<file path="config.mk">
export PLATFORM = ihp-sg13g2
export DESIGN_NAME = dmem_port_arbiter_flat
export DESIGN_NICKNAME = d
export VERILOG_FILES = /design/src/rtl/dmem_port_arbiter_if.sv /design/src/rtl/dmem_port_arbiter.sv /design/src/flat_wrapper.sv
export SDC_FILE = /design/constraint.sdc
export NUM_CORES = 1
export LEC_CHECK = 0
export ABC_AREA = 0
export BUFFER_PORTS_ARGS = -buffer_cell sg13g2_buf_4
export CAP_MARGIN = 10
export CORE_AREA = 18 18 582 585
export DETAILED_ROUTE_END_ITERATION = 10
export DIE_AREA = 0 0 600 603
export GPL_ROUTABILITY_DRIVEN = 0
export PLACE_DENSITY = 0.3
export SLEW_MARGIN = 20
export SYNTH_ARGS = -nofsm -noshare
export SYNTH_HDL_FRONTEND = slang
export SYNTH_SLANG_ARGS = --single-unit
</file>
<file path="constraint.sdc">
create_clock -name clk -period 1.4 [get_ports clk]
set_input_delay 0.14 -clock clk [delete_from_list [all_inputs] [get_ports clk]]
set_output_delay 0.14 -clock clk [all_outputs]
set_load 0.05 [all_outputs]
</file>
<file path="src/rtl/dmem_port_arbiter_if.sv">
// Bundle of both requester ports, the ip_ram port and the statistics outputs
// seen by dmem_port_arbiter (slave) and by whoever drives it (master).
interface dmem_port_arbiter_if #(
    parameter int AW = 14
);
    logic           rden_a;
    logic           wren_a;
    logic           lock_a;
    logic [AW-1:0]  addr_a;
    logic [31:0]    byteena_a;
    logic [255:0]   wdata_a;
    logic           stall_a;
    logic           rvalid_a;
    logic [255:0]   rdata_a;

    logic           req_b;
    logic           we_b;
    logic           lock_b;
    logic [AW-1:0]  addr_b;
    logic [31:0]    byteena_b;
    logic [255:0]   wdata_b;
    logic           gnt_b;
    logic           rvalid_b;
    logic [255:0]   rdata_b;

    logic           rden;
    logic           wren;
    logic [AW-1:0]  ip_address;
    logic [31:0]    byteena;
    logic [255:0]   writeData;
    logic [255:0]   readData;

    logic [31:0]    stat_conflicts;
    logic [15:0]    stat_b_forced;

    modport slave (
        input  rden_a, wren_a, lock_a, addr_a, byteena_a, wdata_a,
        input  req_b, we_b, lock_b, addr_b, byteena_b, wdata_b,
        input  readData,
        output stall_a, rvalid_a, rdata_a,
        output gnt_b, rvalid_b, rdata_b,
        output rden, wren, ip_address, byteena, writeData,
        output stat_conflicts, stat_b_forced
    );

    modport master (
        output rden_a, wren_a, lock_a, addr_a, byteena_a, wdata_a,
        output req_b, we_b, lock_b, addr_b, byteena_b, wdata_b,
        output readData,
        input  stall_a, rvalid_a, rdata_a,
        input  gnt_b, rvalid_b, rdata_b,
        input  rden, wren, ip_address, byteena, writeData,
        input  stat_conflicts, stat_b_forced
    );
endinterface

</file>
<file path="src/rtl/dmem_port_arbiter.sv">
// Two-requester arbiter for the ip_ram data port: A-priority with B anti-starvation,
// lock ownership and read-return tagging. Define DMEM_ARB_STATS_EN for stat counters.
module dmem_port_arbiter #(
    parameter int RD_LAT   = 1,
    parameter int MAX_WAIT = 8,
    parameter int AW       = 14
) (
    input logic              clk,
    input logic              reset,
    dmem_port_arbiter_if.slave bus
);
    typedef enum logic [1:0] {IDLE, LOCK_A, LOCK_B} state_t;

    localparam logic [7:0] WMAX = 8'(MAX_WAIT);

    state_t        state, state_nx;
    logic [7:0]    wait_b, wait_nx;
    logic          req_a;
    logic          grant_a, grant_b;
    logic          use_a, use_b;
    logic          force_b;
    logic          rd_go, wr_go;
    logic [AW-1:0] addr_mux;
    logic [31:0]   be_mux;
    logic [255:0]  wd_mux;
    logic [RD_LAT-1:0] tag_v, tag_b;

    assign req_a = bus.rden_a | bus.wren_a;

    always_ff @(posedge clk) begin
        if (reset) begin
            state  <= IDLE;
            wait_b <= '0;
        end else begin
            state  <= state_nx;
            wait_b <= wait_nx;
        end
    end

    always_comb begin
        grant_a  = 1'b0;
        grant_b  = 1'b0;
        force_b  = 1'b0;
        state_nx = state;
        unique case (state)
            IDLE: begin
                if (req_a && bus.req_b) begin
                    force_b = (wait_b == WMAX);
                    grant_b = force_b;
                    grant_a = !force_b;
                end else begin
                    grant_a = req_a;
                    grant_b = bus.req_b;
                end
                if (grant_a && bus.lock_a)
                    state_nx = LOCK_A;
                else if (grant_b && bus.lock_b)
                    state_nx = LOCK_B;
            end
            LOCK_A: begin
                grant_a = 1'b1;
                if (!bus.lock_a)
                    state_nx = IDLE;
            end
            LOCK_B: begin
                grant_b = 1'b1;
                if (!bus.lock_b)
                    state_nx = IDLE;
            end
            default: state_nx = IDLE;
        endcase
    end

    assign use_a = grant_a & req_a;
    assign use_b = grant_b & bus.req_b;

    always_comb begin
        rd_go    = 1'b0;
        wr_go    = 1'b0;
        addr_mux = '0;
        be_mux   = '0;
        wd_mux   = '0;
        if (use_a) begin
            wr_go    = bus.wren_a;
            rd_go    = bus.rden_a & ~bus.wren_a;
            addr_mux = bus.addr_a;
            be_mux   = bus.byteena_a;
            wd_mux   = bus.wdata_a;
        end else if (use_b) begin
            wr_go    = bus.we_b;
            rd_go    = ~bus.we_b;
            addr_mux = bus.addr_b;
            be_mux   = bus.byteena_b;
            wd_mux   = bus.wdata_b;
        end
    end

    // A lock freezes the starvation count so the override never breaks it.
    always_comb begin
        wait_nx = wait_b;
        if (!bus.req_b || use_b)
            wait_nx = '0;
        else if (state != LOCK_A && wait_b != WMAX)
            wait_nx = wait_b + 8'd1;
    end

    always_ff @(posedge clk) begin
        if (reset) begin
            tag_v <= '0;
            tag_b <= '0;
        end else begin
            tag_v[0] <= rd_go;
            tag_b[0] <= use_b;
            for (int i = 1; i < RD_LAT; i++) begin
                tag_v[i] <= tag_v[i-1];
                tag_b[i] <= tag_b[i-1];
            end
        end
    end

    assign bus.stall_a    = req_a & ~grant_a;
    assign bus.gnt_b      = use_b;
    assign bus.rden       = rd_go;
    assign bus.wren       = wr_go;
    assign bus.ip_address = addr_mux;
    assign bus.byteena    = be_mux;
    assign bus.writeData  = wd_mux;
    assign bus.rvalid_a   = tag_v[RD_LAT-1] & ~tag_b[RD_LAT-1];
    assign bus.rvalid_b   = tag_v[RD_LAT-1] & tag_b[RD_LAT-1];
    assign bus.rdata_a    = bus.rvalid_a ? bus.readData : '0;
    assign bus.rdata_b    = bus.rvalid_b ? bus.readData : '0;

`ifdef DMEM_ARB_STATS_EN
    logic [31:0] conf_q;
    logic [15:0] forced_q;

    always_ff @(posedge clk) begin
        if (reset) begin
            conf_q   <= '0;
            forced_q <= '0;
        end else begin
            if (req_a && bus.req_b)
                conf_q <= conf_q + 32'd1;
            if (force_b && forced_q != 16'hFFFF)
                forced_q <= forced_q + 16'd1;
        end
    end

    assign bus.stat_conflicts = conf_q;
    assign bus.stat_b_forced  = forced_q;
`else
    assign bus.stat_conflicts = '0;
    assign bus.stat_b_forced  = '0;
`endif
endmodule

</file>
<file path="src/flat_wrapper.sv">
// flat-port wrapper written by rule: the top's interface ports become plain ports
module dmem_port_arbiter_flat 
#(
    parameter int RD_LAT   = 1,
    parameter int MAX_WAIT = 8,
    parameter int AW       = 14
)
  (clk, reset, bus_rden_a, bus_wren_a, bus_lock_a, bus_addr_a, bus_byteena_a, bus_wdata_a, bus_req_b, bus_we_b, bus_lock_b, bus_addr_b, bus_byteena_b, bus_wdata_b, bus_readData, bus_stall_a, bus_rvalid_a, bus_rdata_a, bus_gnt_b, bus_rvalid_b, bus_rdata_b, bus_rden, bus_wren, bus_ip_address, bus_byteena, bus_writeData, bus_stat_conflicts, bus_stat_b_forced);
  dmem_port_arbiter_if #(.AW(AW)) bus_i ();
  input logic clk;
  input logic reset;
  input wire logic [$bits(bus_i.rden_a)-1:0] bus_rden_a;
  input wire logic [$bits(bus_i.wren_a)-1:0] bus_wren_a;
  input wire logic [$bits(bus_i.lock_a)-1:0] bus_lock_a;
  input wire logic [$bits(bus_i.addr_a)-1:0] bus_addr_a;
  input wire logic [$bits(bus_i.byteena_a)-1:0] bus_byteena_a;
  input wire logic [$bits(bus_i.wdata_a)-1:0] bus_wdata_a;
  input wire logic [$bits(bus_i.req_b)-1:0] bus_req_b;
  input wire logic [$bits(bus_i.we_b)-1:0] bus_we_b;
  input wire logic [$bits(bus_i.lock_b)-1:0] bus_lock_b;
  input wire logic [$bits(bus_i.addr_b)-1:0] bus_addr_b;
  input wire logic [$bits(bus_i.byteena_b)-1:0] bus_byteena_b;
  input wire logic [$bits(bus_i.wdata_b)-1:0] bus_wdata_b;
  input wire logic [$bits(bus_i.readData)-1:0] bus_readData;
  output wire logic [$bits(bus_i.stall_a)-1:0] bus_stall_a;
  output wire logic [$bits(bus_i.rvalid_a)-1:0] bus_rvalid_a;
  output wire logic [$bits(bus_i.rdata_a)-1:0] bus_rdata_a;
  output wire logic [$bits(bus_i.gnt_b)-1:0] bus_gnt_b;
  output wire logic [$bits(bus_i.rvalid_b)-1:0] bus_rvalid_b;
  output wire logic [$bits(bus_i.rdata_b)-1:0] bus_rdata_b;
  output wire logic [$bits(bus_i.rden)-1:0] bus_rden;
  output wire logic [$bits(bus_i.wren)-1:0] bus_wren;
  output wire logic [$bits(bus_i.ip_address)-1:0] bus_ip_address;
  output wire logic [$bits(bus_i.byteena)-1:0] bus_byteena;
  output wire logic [$bits(bus_i.writeData)-1:0] bus_writeData;
  output wire logic [$bits(bus_i.stat_conflicts)-1:0] bus_stat_conflicts;
  output wire logic [$bits(bus_i.stat_b_forced)-1:0] bus_stat_b_forced;
  assign bus_i.rden_a = bus_rden_a;
  assign bus_i.wren_a = bus_wren_a;
  assign bus_i.lock_a = bus_lock_a;
  assign bus_i.addr_a = bus_addr_a;
  assign bus_i.byteena_a = bus_byteena_a;
  assign bus_i.wdata_a = bus_wdata_a;
  assign bus_i.req_b = bus_req_b;
  assign bus_i.we_b = bus_we_b;
  assign bus_i.lock_b = bus_lock_b;
  assign bus_i.addr_b = bus_addr_b;
  assign bus_i.byteena_b = bus_byteena_b;
  assign bus_i.wdata_b = bus_wdata_b;
  assign bus_i.readData = bus_readData;
  assign bus_stall_a = bus_i.stall_a;
  assign bus_rvalid_a = bus_i.rvalid_a;
  assign bus_rdata_a = bus_i.rdata_a;
  assign bus_gnt_b = bus_i.gnt_b;
  assign bus_rvalid_b = bus_i.rvalid_b;
  assign bus_rdata_b = bus_i.rdata_b;
  assign bus_rden = bus_i.rden;
  assign bus_wren = bus_i.wren;
  assign bus_ip_address = bus_i.ip_address;
  assign bus_byteena = bus_i.byteena;
  assign bus_writeData = bus_i.writeData;
  assign bus_stat_conflicts = bus_i.stat_conflicts;
  assign bus_stat_b_forced = bus_i.stat_b_forced;
  dmem_port_arbiter #(.RD_LAT(RD_LAT), .MAX_WAIT(MAX_WAIT), .AW(AW)) u_core (.clk(clk), .reset(reset), .bus(bus_i));
endmodule
</file>
==> results of run 1 <==
[repair_timing]
item                                    in CTS  in global routing
setup buffers                               80                 28
cloned                                       0                  0
gates resized for setup                    487                107
pin swaps                                  229                 89
endpoints found under the setup margin     752                810
[cells in the final DEF (no fill, tap or decap), types with 19 or more instances in the layout]
cell | Yosys | routed
and2_1 | 514 | 495
nand3_1 | 306 | 306
inv_1 | 309 | 309
and2_2 | 0 | 19
buf_8 | 7 | 246
buf_2 | 26 | 61
buf_16 | 23 | 112
tielo | 1 | 48
buf_4 | 12 | 1554
o21ai_1 | 306 | 306
buf_1 | 143 | 160
[metal layers]
metal   vias up  track usage (%)  share of wire, %  wire (microns)
Metal5        -           0.0666              0.24             668
Metal1     9212                -                 -               -
Metal2     9954             23.8                54          151000
Metal3      533             14.4                42          117000
Metal4       46            0.902               3.5            9810
[final timing paths]
| check | slack [ns] | depth (start not counted) | endpoint | from |
|---|---|---|---|---|
| setup / recovery | -0.48 | 10 | bus_writeData[250] | u_core.wait_b[5] |
| hold / removal | 0.15 | 3 | u_core.state[0] | bus_lock_a |
| setup reg to reg | 0.11 | 9 | u_core.wait_b[7] | u_core.wait_b[3] |
| hold reg to reg | 0.39 | 3 | u_core.wait_b[7] | u_core.wait_b[7] |
[cell families (layout without fill, tap and decap cells)]
logic type             after synthesis  in the layout  synth area share (%)
buffers and inverters              521           2443                  27.8
flip-flops                          12             12                  3.75
XOR/XNOR                             7              7                 0.649
AO/OA/AOI/OAI                      312            312                  18.1
other                                2             62                0.0926
AND/OR/NAND/NOR                    857            857                  49.7
[sequential cells by signal (all words and copies together), names as in the netlist]
signal and count:
u_core.wait_b 8, u_core.tag_b 1, u_core.tag_v 1, u_core.state 2
[report_power, final]
group / switching, mW / total (mW) / internal, mW
clock network: 0.122 / 0.451 / 0.312
registers: 0.00235 / 0.476 / 0.474
logic: 4.13 / 7.23 / 3.10
total: 4.25 / 8.15 / 3.88
[critical path, cell delays in order (launching register included)]
cell and delay, ns:
dfrbpq_2 0.18, nor4_2 0.16, and3_1 0.16, o21ai_1 0.11, buf_8 0.13, buf_4 0.09
buf_16 0.07, buf_16 0.07, buf_1 0.06, o21ai_1 0.31, buf_4 0.25
[cell type report]
class	instances	area (sq um)
Multi-Input combinational cell	1176	10800
Inverter	310	1690
Timing Repair Buffer	2130	35000
Antenna cell	2	10.9
Fill cell	23800	269000
Sequential cell	12	591
Tie cell	60	435
Clock buffer	3	136
[through the flow]
step	total power [mW]	util, %	worst slack, ns	cell area, sq um
2_1_floorplan	3.21	-	-0.104	16100
3_3_place_gp	7.23	13.2	-0.657	41800
3_5_place_dp	7.20	13.2	-0.639	41800
4_1_cts	8.14	15.0	-0.619	47500
5_1_grt	8.54	15.3	-0.701	48600
6_report	8.15	15.3	-0.484	48600
==> flow_summary.yaml, run 1 <==
logic_synthesis:
  yosysTopAreaCellShare_pct: 29.8
  synth_cell_types: 27
  ys_top_cells_by_count: "and2_1, inv_1, nand3_1, o21ai_1, buf_1"
  yosys_warnings: 1
  synth_area_sq_um: 15700
  synthTopCellsByArea: "and2_1, nand3_1, o21ai_1"
  synth-seq-area-share_pct: 3.75
  synth_cells: 1711
  synth_most_common_cell: "and2_1"
  yosysTopAreaCell: "and2_1"
  synth-main-ff-cell: "dfrbpq_1"
  syn_avg_cell_area_sq_um: 9.16
  synth.ff_latch_count: 12
cts:
  clkTransAtPathRegs_ns: 0.02
  clock_latency_ns: 0.15
  cts_buffer_depth: 2
  htreeDepth: 1
  cts_buffers: 3
  root_buffer: "buf_16"
  cts_tree: "built"
  cts.sinks: 12
  hold_buffers: 0
die:
  taps: 0
  die-area_sq_um: 362000
  core_area_sq_um: 317000
  ioPinCount: 1736
  fp.dieH_microns: 603
  die_width_microns: 600
  core.rowCount: 149
  initial_core_util_pct: 4.94
timing:
  tns_ns: -96.17
  period_share_pct: 135
  setup-violations-final: 336
  fmax_mhz: 531
  hold_viol: 0
  max_slew.worst_pin.slew_ns: 0.475
  hold_ws_ns: 0.154
  drv_fanout: 0
  drv_slew: 0
  setup_slack_ns: -0.484
  final.min_clock_period_ns: 1.88
  grt_setup_unrepaired: "yes"
  fin_skew_ns: 0.00229
  relSlewSlack_pct: 81.0
run_status:
  violations: "setup timing"
  status: "finished with violations"
drt:
  vias_per_cell: 5.35
  dr.pass1.iters: 5
  ant_nets: 0
  drc: 0
  drtIter0Drc: 1457
  vias: 19700
  finalWirelength_microns: 278000
  post_drt_wl_per_cell_microns: 75.4
critical_path:
  worstPathMaxFanout: 5
  critPathCaptureType: "output pin"
  required_ns: 1.26
  critPathKind: "reg -> out"
  worstSetupStartpointType: "register"
  crit_arrival_ns: 1.74
grt:
  grt_max_degree: 9
  grt_pass1_vias: 21000
  antenna_found_initial: 19
  grt_usage_pct: 9.55
  grt_first_pass_wirelength_microns: 330000
  grt_remaining_overflow: 0
pwr:
  powerDensity_nw_per_um2: 168
  p_leak_nw: 17300
  ir_worst_vdd_uv: 4120
placement:
  place_hpwl_microns: 267000
  dp_cells: 3610
  port_buffers: 1687
job:
  maxCapViolCount: 0
layout:
  drive_above_1_share_pct: 54.2
  syn_to_final_growth_pct: 211
  stdcell_count: 3693
  nets: 4561
min_path:
  hold_class: "in -> reg"
(Power assumes the default switching activity.)
==> inputs of run 2 (changes only) <==
- REMOVE_ABC_BUFFERS: default -> 1
==> flow_summary.yaml, run 2 (synthesis gave the netlist of run 1 again) <==
run_status:
  status: "finished with violations"
  violations: "setup timing"
min_path:
  min_from: "reset"
  whs_endpoint: "u_core.tag_v"
  hold_class: "in -> reg"
  holdPathStages: 2
cts:
  htreeDepth: 1
  cts_buffers: 3
  clock_latency_ns: 0.13
  cts_tree: "built"
  root_buffer: "buf_16"
  hold_buffers: 0
  cts_buffer_depth: 2
  cts.sinks: 12
  clkTransAtPathRegs_ns: 0.02
layout:
  mostFrequentLayoutCells: "buf_4, and2_1, inv_1, o21ai_1, nand3_1"
  syn_to_final_growth_pct: 185
  drive_above_1_share_pct: 52.6
  nets: 4585
  top_regs: "u_core.wait_b x8, u_core.state x2"
  final_util_pct: 14.1
  largest_reg_flops: 8
  mostFrequentLayoutCell: "buf_4"
  stdcell_count: 3723
  top_register: "u_core.wait_b"
grt:
  busiest_layer: "Metal2"
  grt_max_degree: 9
  grt_usage_pct: 10.2
  metal4_usage_pct: 0.364
  grt_pass1_vias: 21100
  grt_remaining_overflow: 0
  grt_util_metal3_pct: 16.9
  use_metal2_pct: 24.2
  antenna_found_initial: 54
  grt_first_pass_wirelength_microns: 350000
critical_path:
  worstPathMaxFanout: 2
  crit_slowest_cell: "dfrbpq_2"
  crit_path_max_incr_delay_ns: 0.18
  crit_family: "buffers and inverters"
  reg2reg_depth: 25
  cp.buffers_inverters: 21
  required_ns: 1.41
  worstSetupStartpointType: "register"
  critPathCaptureType: "register"
  r2r-end: "u_core.wait_b[0]"
  critPathKind: "reg -> reg"
  rrSetupSlack_ns: -0.66
  crit_arrival_ns: 2.07
  timing.critical_path.mode_cell: "buf_1"
  reg2reg_from: "u_core.wait_b[1]"
drt:
  finalWirelength_microns: 298000
  vias: 20000
  drtIter0Drc: 1446
  drc: 0
  post_drt_wl_per_cell_microns: 80.1
  dr.pass1.iters: 5
  ant_nets: 0
  vias_per_cell: 5.37
die:
  die-area_sq_um: 362000
  fp.dieH_microns: 603
  core.rowCount: 149
  taps: 0
  ioPinCount: 1736
  core_area_sq_um: 317000
  initial_core_util_pct: 4.94
  die_width_microns: 600
timing:
  setup-violations-final: 354
  hold_viol: 0
  relSlewSlack_pct: 78.3
  final.min_clock_period_ns: 2.06
  fmax_mhz: 485
  fin_skew_ns: 0.00179
  max_slew.worst_pin.slew_ns: 0.544
  grt_setup_unrepaired: "yes"
  drv_slew: 0
  setup_slack_ns: -0.662
  drv_fanout: 0
  period_share_pct: 147
placement:
  dp_slack_ns: -0.583
  dp_cells: 3665
  port_buffers: 1687
  place_hpwl_microns: 287000
pwr:
  ir_worst_vdd_uv: 3850
  powerDensity_nw_per_um2: 178
  p_leak_nw: 17400
job:
  maxCapViolCount: 0
[run 2: changes by cell type in the layout (fill, tap and decap cells not counted), moves of 6 or more]
cell,previous run,this run
and2_2,19,0
buf_1,160,209
and2_1,495,514
antennanp,2,8
buf_16,112,29
buf_4,1554,1679
buf_8,246,125
buf_2,61,115
[run 2: layout make-up]
class / instances / area (sq um)
Clock buffer: 3 / 136
Multi-Input combinational cell: 1176 / 10700
Tie cell: 60 / 435
Timing Repair Buffer: 2154 / 31100
Inverter: 310 / 1690
Antenna cell: 8 / 43.5
Fill cell: 24100 / 273000
Sequential cell: 12 / 591
[run 2: what timing repair did]
action                                  in CTS  in global routing
setup buffers                               36                 16
pin swaps                                   40                 37
gates resized for setup                    136                 47
endpoints found under the setup margin     522                668
[run 2: worst max path at each step]
| stage | start | endpoint | slack [ns] | depth (start not counted) |
|---|---|---|---|---|
| 4_1_cts | u_core.wait_b[1] | bus_writeData[75] | -0.68 | 8 |
| 6_report | u_core.wait_b[1] | u_core.wait_b[0] | -0.66 | 25 |
| 5_1_grt | u_core.wait_b[1] | bus_writeData[75] | -0.84 | 9 |
| 3_3_place_gp | u_core.wait_b[5] | bus_writeData[154] | -0.56 | 9 |
| 3_5_place_dp | u_core.wait_b[5] | bus_writeData[154] | -0.58 | 9 |
| 2_1_floorplan | u_core.wait_b[3] | bus_byteena[0] | -8.67 | 4 |
[run 2: layer usage]
layer / part of all wire, % / wire length (microns)
Metal2: 52 / 156000
Metal3: 46 / 136000
Metal4: 1.6 / 4760
Metal5: 0.30 / 900
[run 2: power breakdown]
part / switching, mW / total [mW] / internal [mW]
combinational: 4.07 / 7.04 / 2.97
sequential: 0.00198 / 0.476 / 0.474
clock: 0.117 / 0.446 / 0.312
[run 2: through the flow]
step	TNS, ns	total power [mW]	hold slack, ns	instance area [sq um]
6_report	-127.67	7.96	0.154	44700
4_1_cts	-136.54	7.93	0.130	44100
3_5_place_dp	-61.08	7.23	0.297	42600
5_1_grt	-214.70	8.32	0.148	44700
3_3_place_gp	-51.99	7.24	0.299	42500
2_1_floorplan	-4101.79	3.33	0.193	13400
==> inputs of run 3 (changes only) <==
--- a/config.mk
+++ b/config.mk
@@ -9,7 +9,7 @@
 export BUFFER_PORTS_ARGS = -buffer_cell sg13g2_buf_4
 export CAP_MARGIN = 10
-export CORE_AREA = 18 18 582 585
+export CORE_AREA = 18 18 577 580
 export DETAILED_ROUTE_END_ITERATION = 10
-export DIE_AREA = 0 0 600 603
+export DIE_AREA = 0 0 595 598
 export GPL_ROUTABILITY_DRIVEN = 0
 export PLACE_DENSITY = 0.3
==> constraint.sdc (replaced) <==
create_clock -name clk -period 1.68 [get_ports clk]
set_input_delay 0.252 -clock clk [delete_from_list [all_inputs] [get_ports clk]]
set_output_delay 0.252 -clock clk [all_outputs]
set_load 0.05 [all_outputs]
==> flow_summary.yaml, run 3 (synthesis gave the netlist of run 1 again) <==
drt:
  finalWirelength_microns: 272000
  drc: 0
  vias_per_cell: 5.36
  ant_nets: 0
  drtIter0Drc: 1401
  metal3_length_microns: 123000
  dr.pass1.iters: 5
  wl_metal4_microns: 7560
  vias: 19400
  post_drt_wl_per_cell_microns: 75.2
  metal2_length_microns: 138000
critical_path:
  crit_slowest_cell: "o21ai_1"
  critPathKind: "reg -> out"
  worstPathMaxFanout: 2
  crit_arrival_ns: 1.90
  critPathCaptureType: "output pin"
  worstSetupStartpointType: "register"
  crit_chain: "nor4_2 -> and3_1 -> o21ai_1 -> buf_8 -> buf_16 -> buf_16 -> buf_16 -> o21ai_1 -> buf_8"
  required_ns: 1.43
  rrSetupSlack_ns: 0.09
  reg2reg_from: "u_core.state[1]"
  reg2reg_depth: 12
  timing.critical_path.mode_cell: "buf_16"
  r2r-end: "u_core.wait_b[3]"
  crit_path_max_incr_delay_ns: 0.57
grt:
  antenna_found_initial: 17
  grt_first_pass_wirelength_microns: 321000
  grt_max_degree: 9
  grt_usage_pct: 9.44
  grt_pass1_vias: 20200
  grt_remaining_overflow: 0
timing:
  setup-violations-final: 314
  hold_viol: 0
  max_slew.worst_pin.slew_ns: 0.749
  setup_slack_ns: -0.470
  fmax_mhz: 465
  fin_skew_ns: 0.000826
  drv_slew: 0
  grt_setup_unrepaired: "yes"
  relSlewSlack_pct: 70.1
  period_share_pct: 128
  drv_fanout: 0
  final.min_clock_period_ns: 2.15
cts:
  cts_buffers: 3
  root_buffer: "buf_16"
  cts_tree: "built"
  hold_buffers: 0
  cts.sinks: 12
  htreeDepth: 1
  clkTransAtPathRegs_ns: 0.02
  clock_latency_ns: 0.12
  cts_buffer_depth: 2
job:
  maxCapViolCount: 0
pwr:
  combPwrFrac_pct: 88.7
  sw_frac_of_total_pct: 53.0
  internal_power_mw: 3.16
  p_leak_nw: 17200
  power.share.clock_pct: 5.4
  total_power_mw: 6.76
  pwr-share-seq_pct: 5.9
  powerDensity_nw_per_um2: 152
  ir_worst_vdd_uv: 2590
  switching_power_mw: 3.58
layout:
  nets: 4492
  top_register: "u_core.wait_b"
  fillers: 23600
  drive_above_1_share_pct: 52.1
  top_regs: "u_core.wait_b x8, u_core.state x2"
  largest_reg_flops: 8
  mostFrequentLayoutCells: "buf_4, and2_1, inv_1, o21ai_1, nand3_1"
  mostFrequentLayoutCell: "buf_4"
  syn_to_final_growth_pct: 183
  stdcell_count: 3623
die:
  die_width_microns: 595
  taps: 0
  ioPinCount: 1736
  initial_core_util_pct: 5.01
  core_area_sq_um: 313000
  core.rowCount: 148
  die-area_sq_um: 356000
  fp.dieH_microns: 598
placement:
  dp_cells: 3591
  place_hpwl_microns: 261000
  port_buffers: 1687
  dp_slack_ns: -0.713
run_status:
  status: "finished with violations"
  violations: "setup timing"
min_path:
  min_from: "reset"
  whs_endpoint: "u_core.tag_v"
  hold_class: "in -> reg"
  holdPathStages: 2
## run 3: metal layers
metal   track usage, %  vias up  part of all wire, %
Metal5           0.481        -                  1.4
Metal4           0.489       56                  2.8
Metal3            15.3      574                   45
Metal2            22.0     9739                   51
Metal1               -     9057                    -
## run 3: area by class of cell
| class | instances | area [sq um] | area share (%) |
|---|---|---|---|
| inverters | 310 | 1690 | 3.82 |
| flip-flops and latches | 12 | 591 | 1.33 |
| clock buffers | 3 | 136 | 0.307 |
| multi-input cells | 1176 | 10700 | 24.2 |
| tie cells | 60 | 435 | 0.981 |
| diodes | 1 | 5.44 | 0.0123 |
| repair buffers | 2061 | 30800 | 69.4 |
## run 3: per-stage QoR
stage	area [sq um]	hold WS [ns]	utilization [%]	setup TNS, ns
after floorplan	13400	0.302	-	-3965.92
after global placement	41600	0.317	13.3	-26.25
after detailed placement	41700	0.319	13.3	-38.66
after CTS	43900	0.257	14.0	-90.00
after global routing	44400	0.276	14.2	-139.80
final	44400	0.272	14.2	-76.79
## run 3: power groups by stage
stage / sequential (mW) / combinational (mW) / clock (mW)
4_1_cts: 0.397 / 5.99 / 0.356
6_report: 0.397 / 6.00 / 0.366
2_1_floorplan: 0.400 / 2.37 / 0
5_1_grt: 0.398 / 6.28 / 0.368
3_5_place_dp: 0.400 / 5.66 / 0
3_3_place_gp: 0.400 / 5.67 / 0
## run 3: worst max-delay path by stage
stage	startpoint	end	slack, ns
after floorplan	bus_rden_a	bus_byteena[0]	-8.52
after global placement	bus_rden_a	bus_writeData[253]	-0.59
after detailed placement	bus_rden_a	bus_writeData[203]	-0.71
after CTS	u_core.wait_b[1]	bus_writeData[253]	-0.58
after global routing	u_core.wait_b[6]	bus_writeData[203]	-0.65
final	u_core.wait_b[6]	bus_writeData[253]	-0.47
## run 3: repair_timing
action                                  CTS  global route
resized for setup                       197            56
endpoints found under the setup margin  335           424
pin swaps                                41            58
setup buffers                            24             8
## run 3: critical path: cells and delay by family, from the launching register on
family / cells / cell delay [ns]
flip-flops: 1 / 0.18
AND/OR/NAND/NOR: 2 / 0.33
AO/OA/AOI/OAI: 2 / 0.67
buffers and inverters: 5 / 0.57
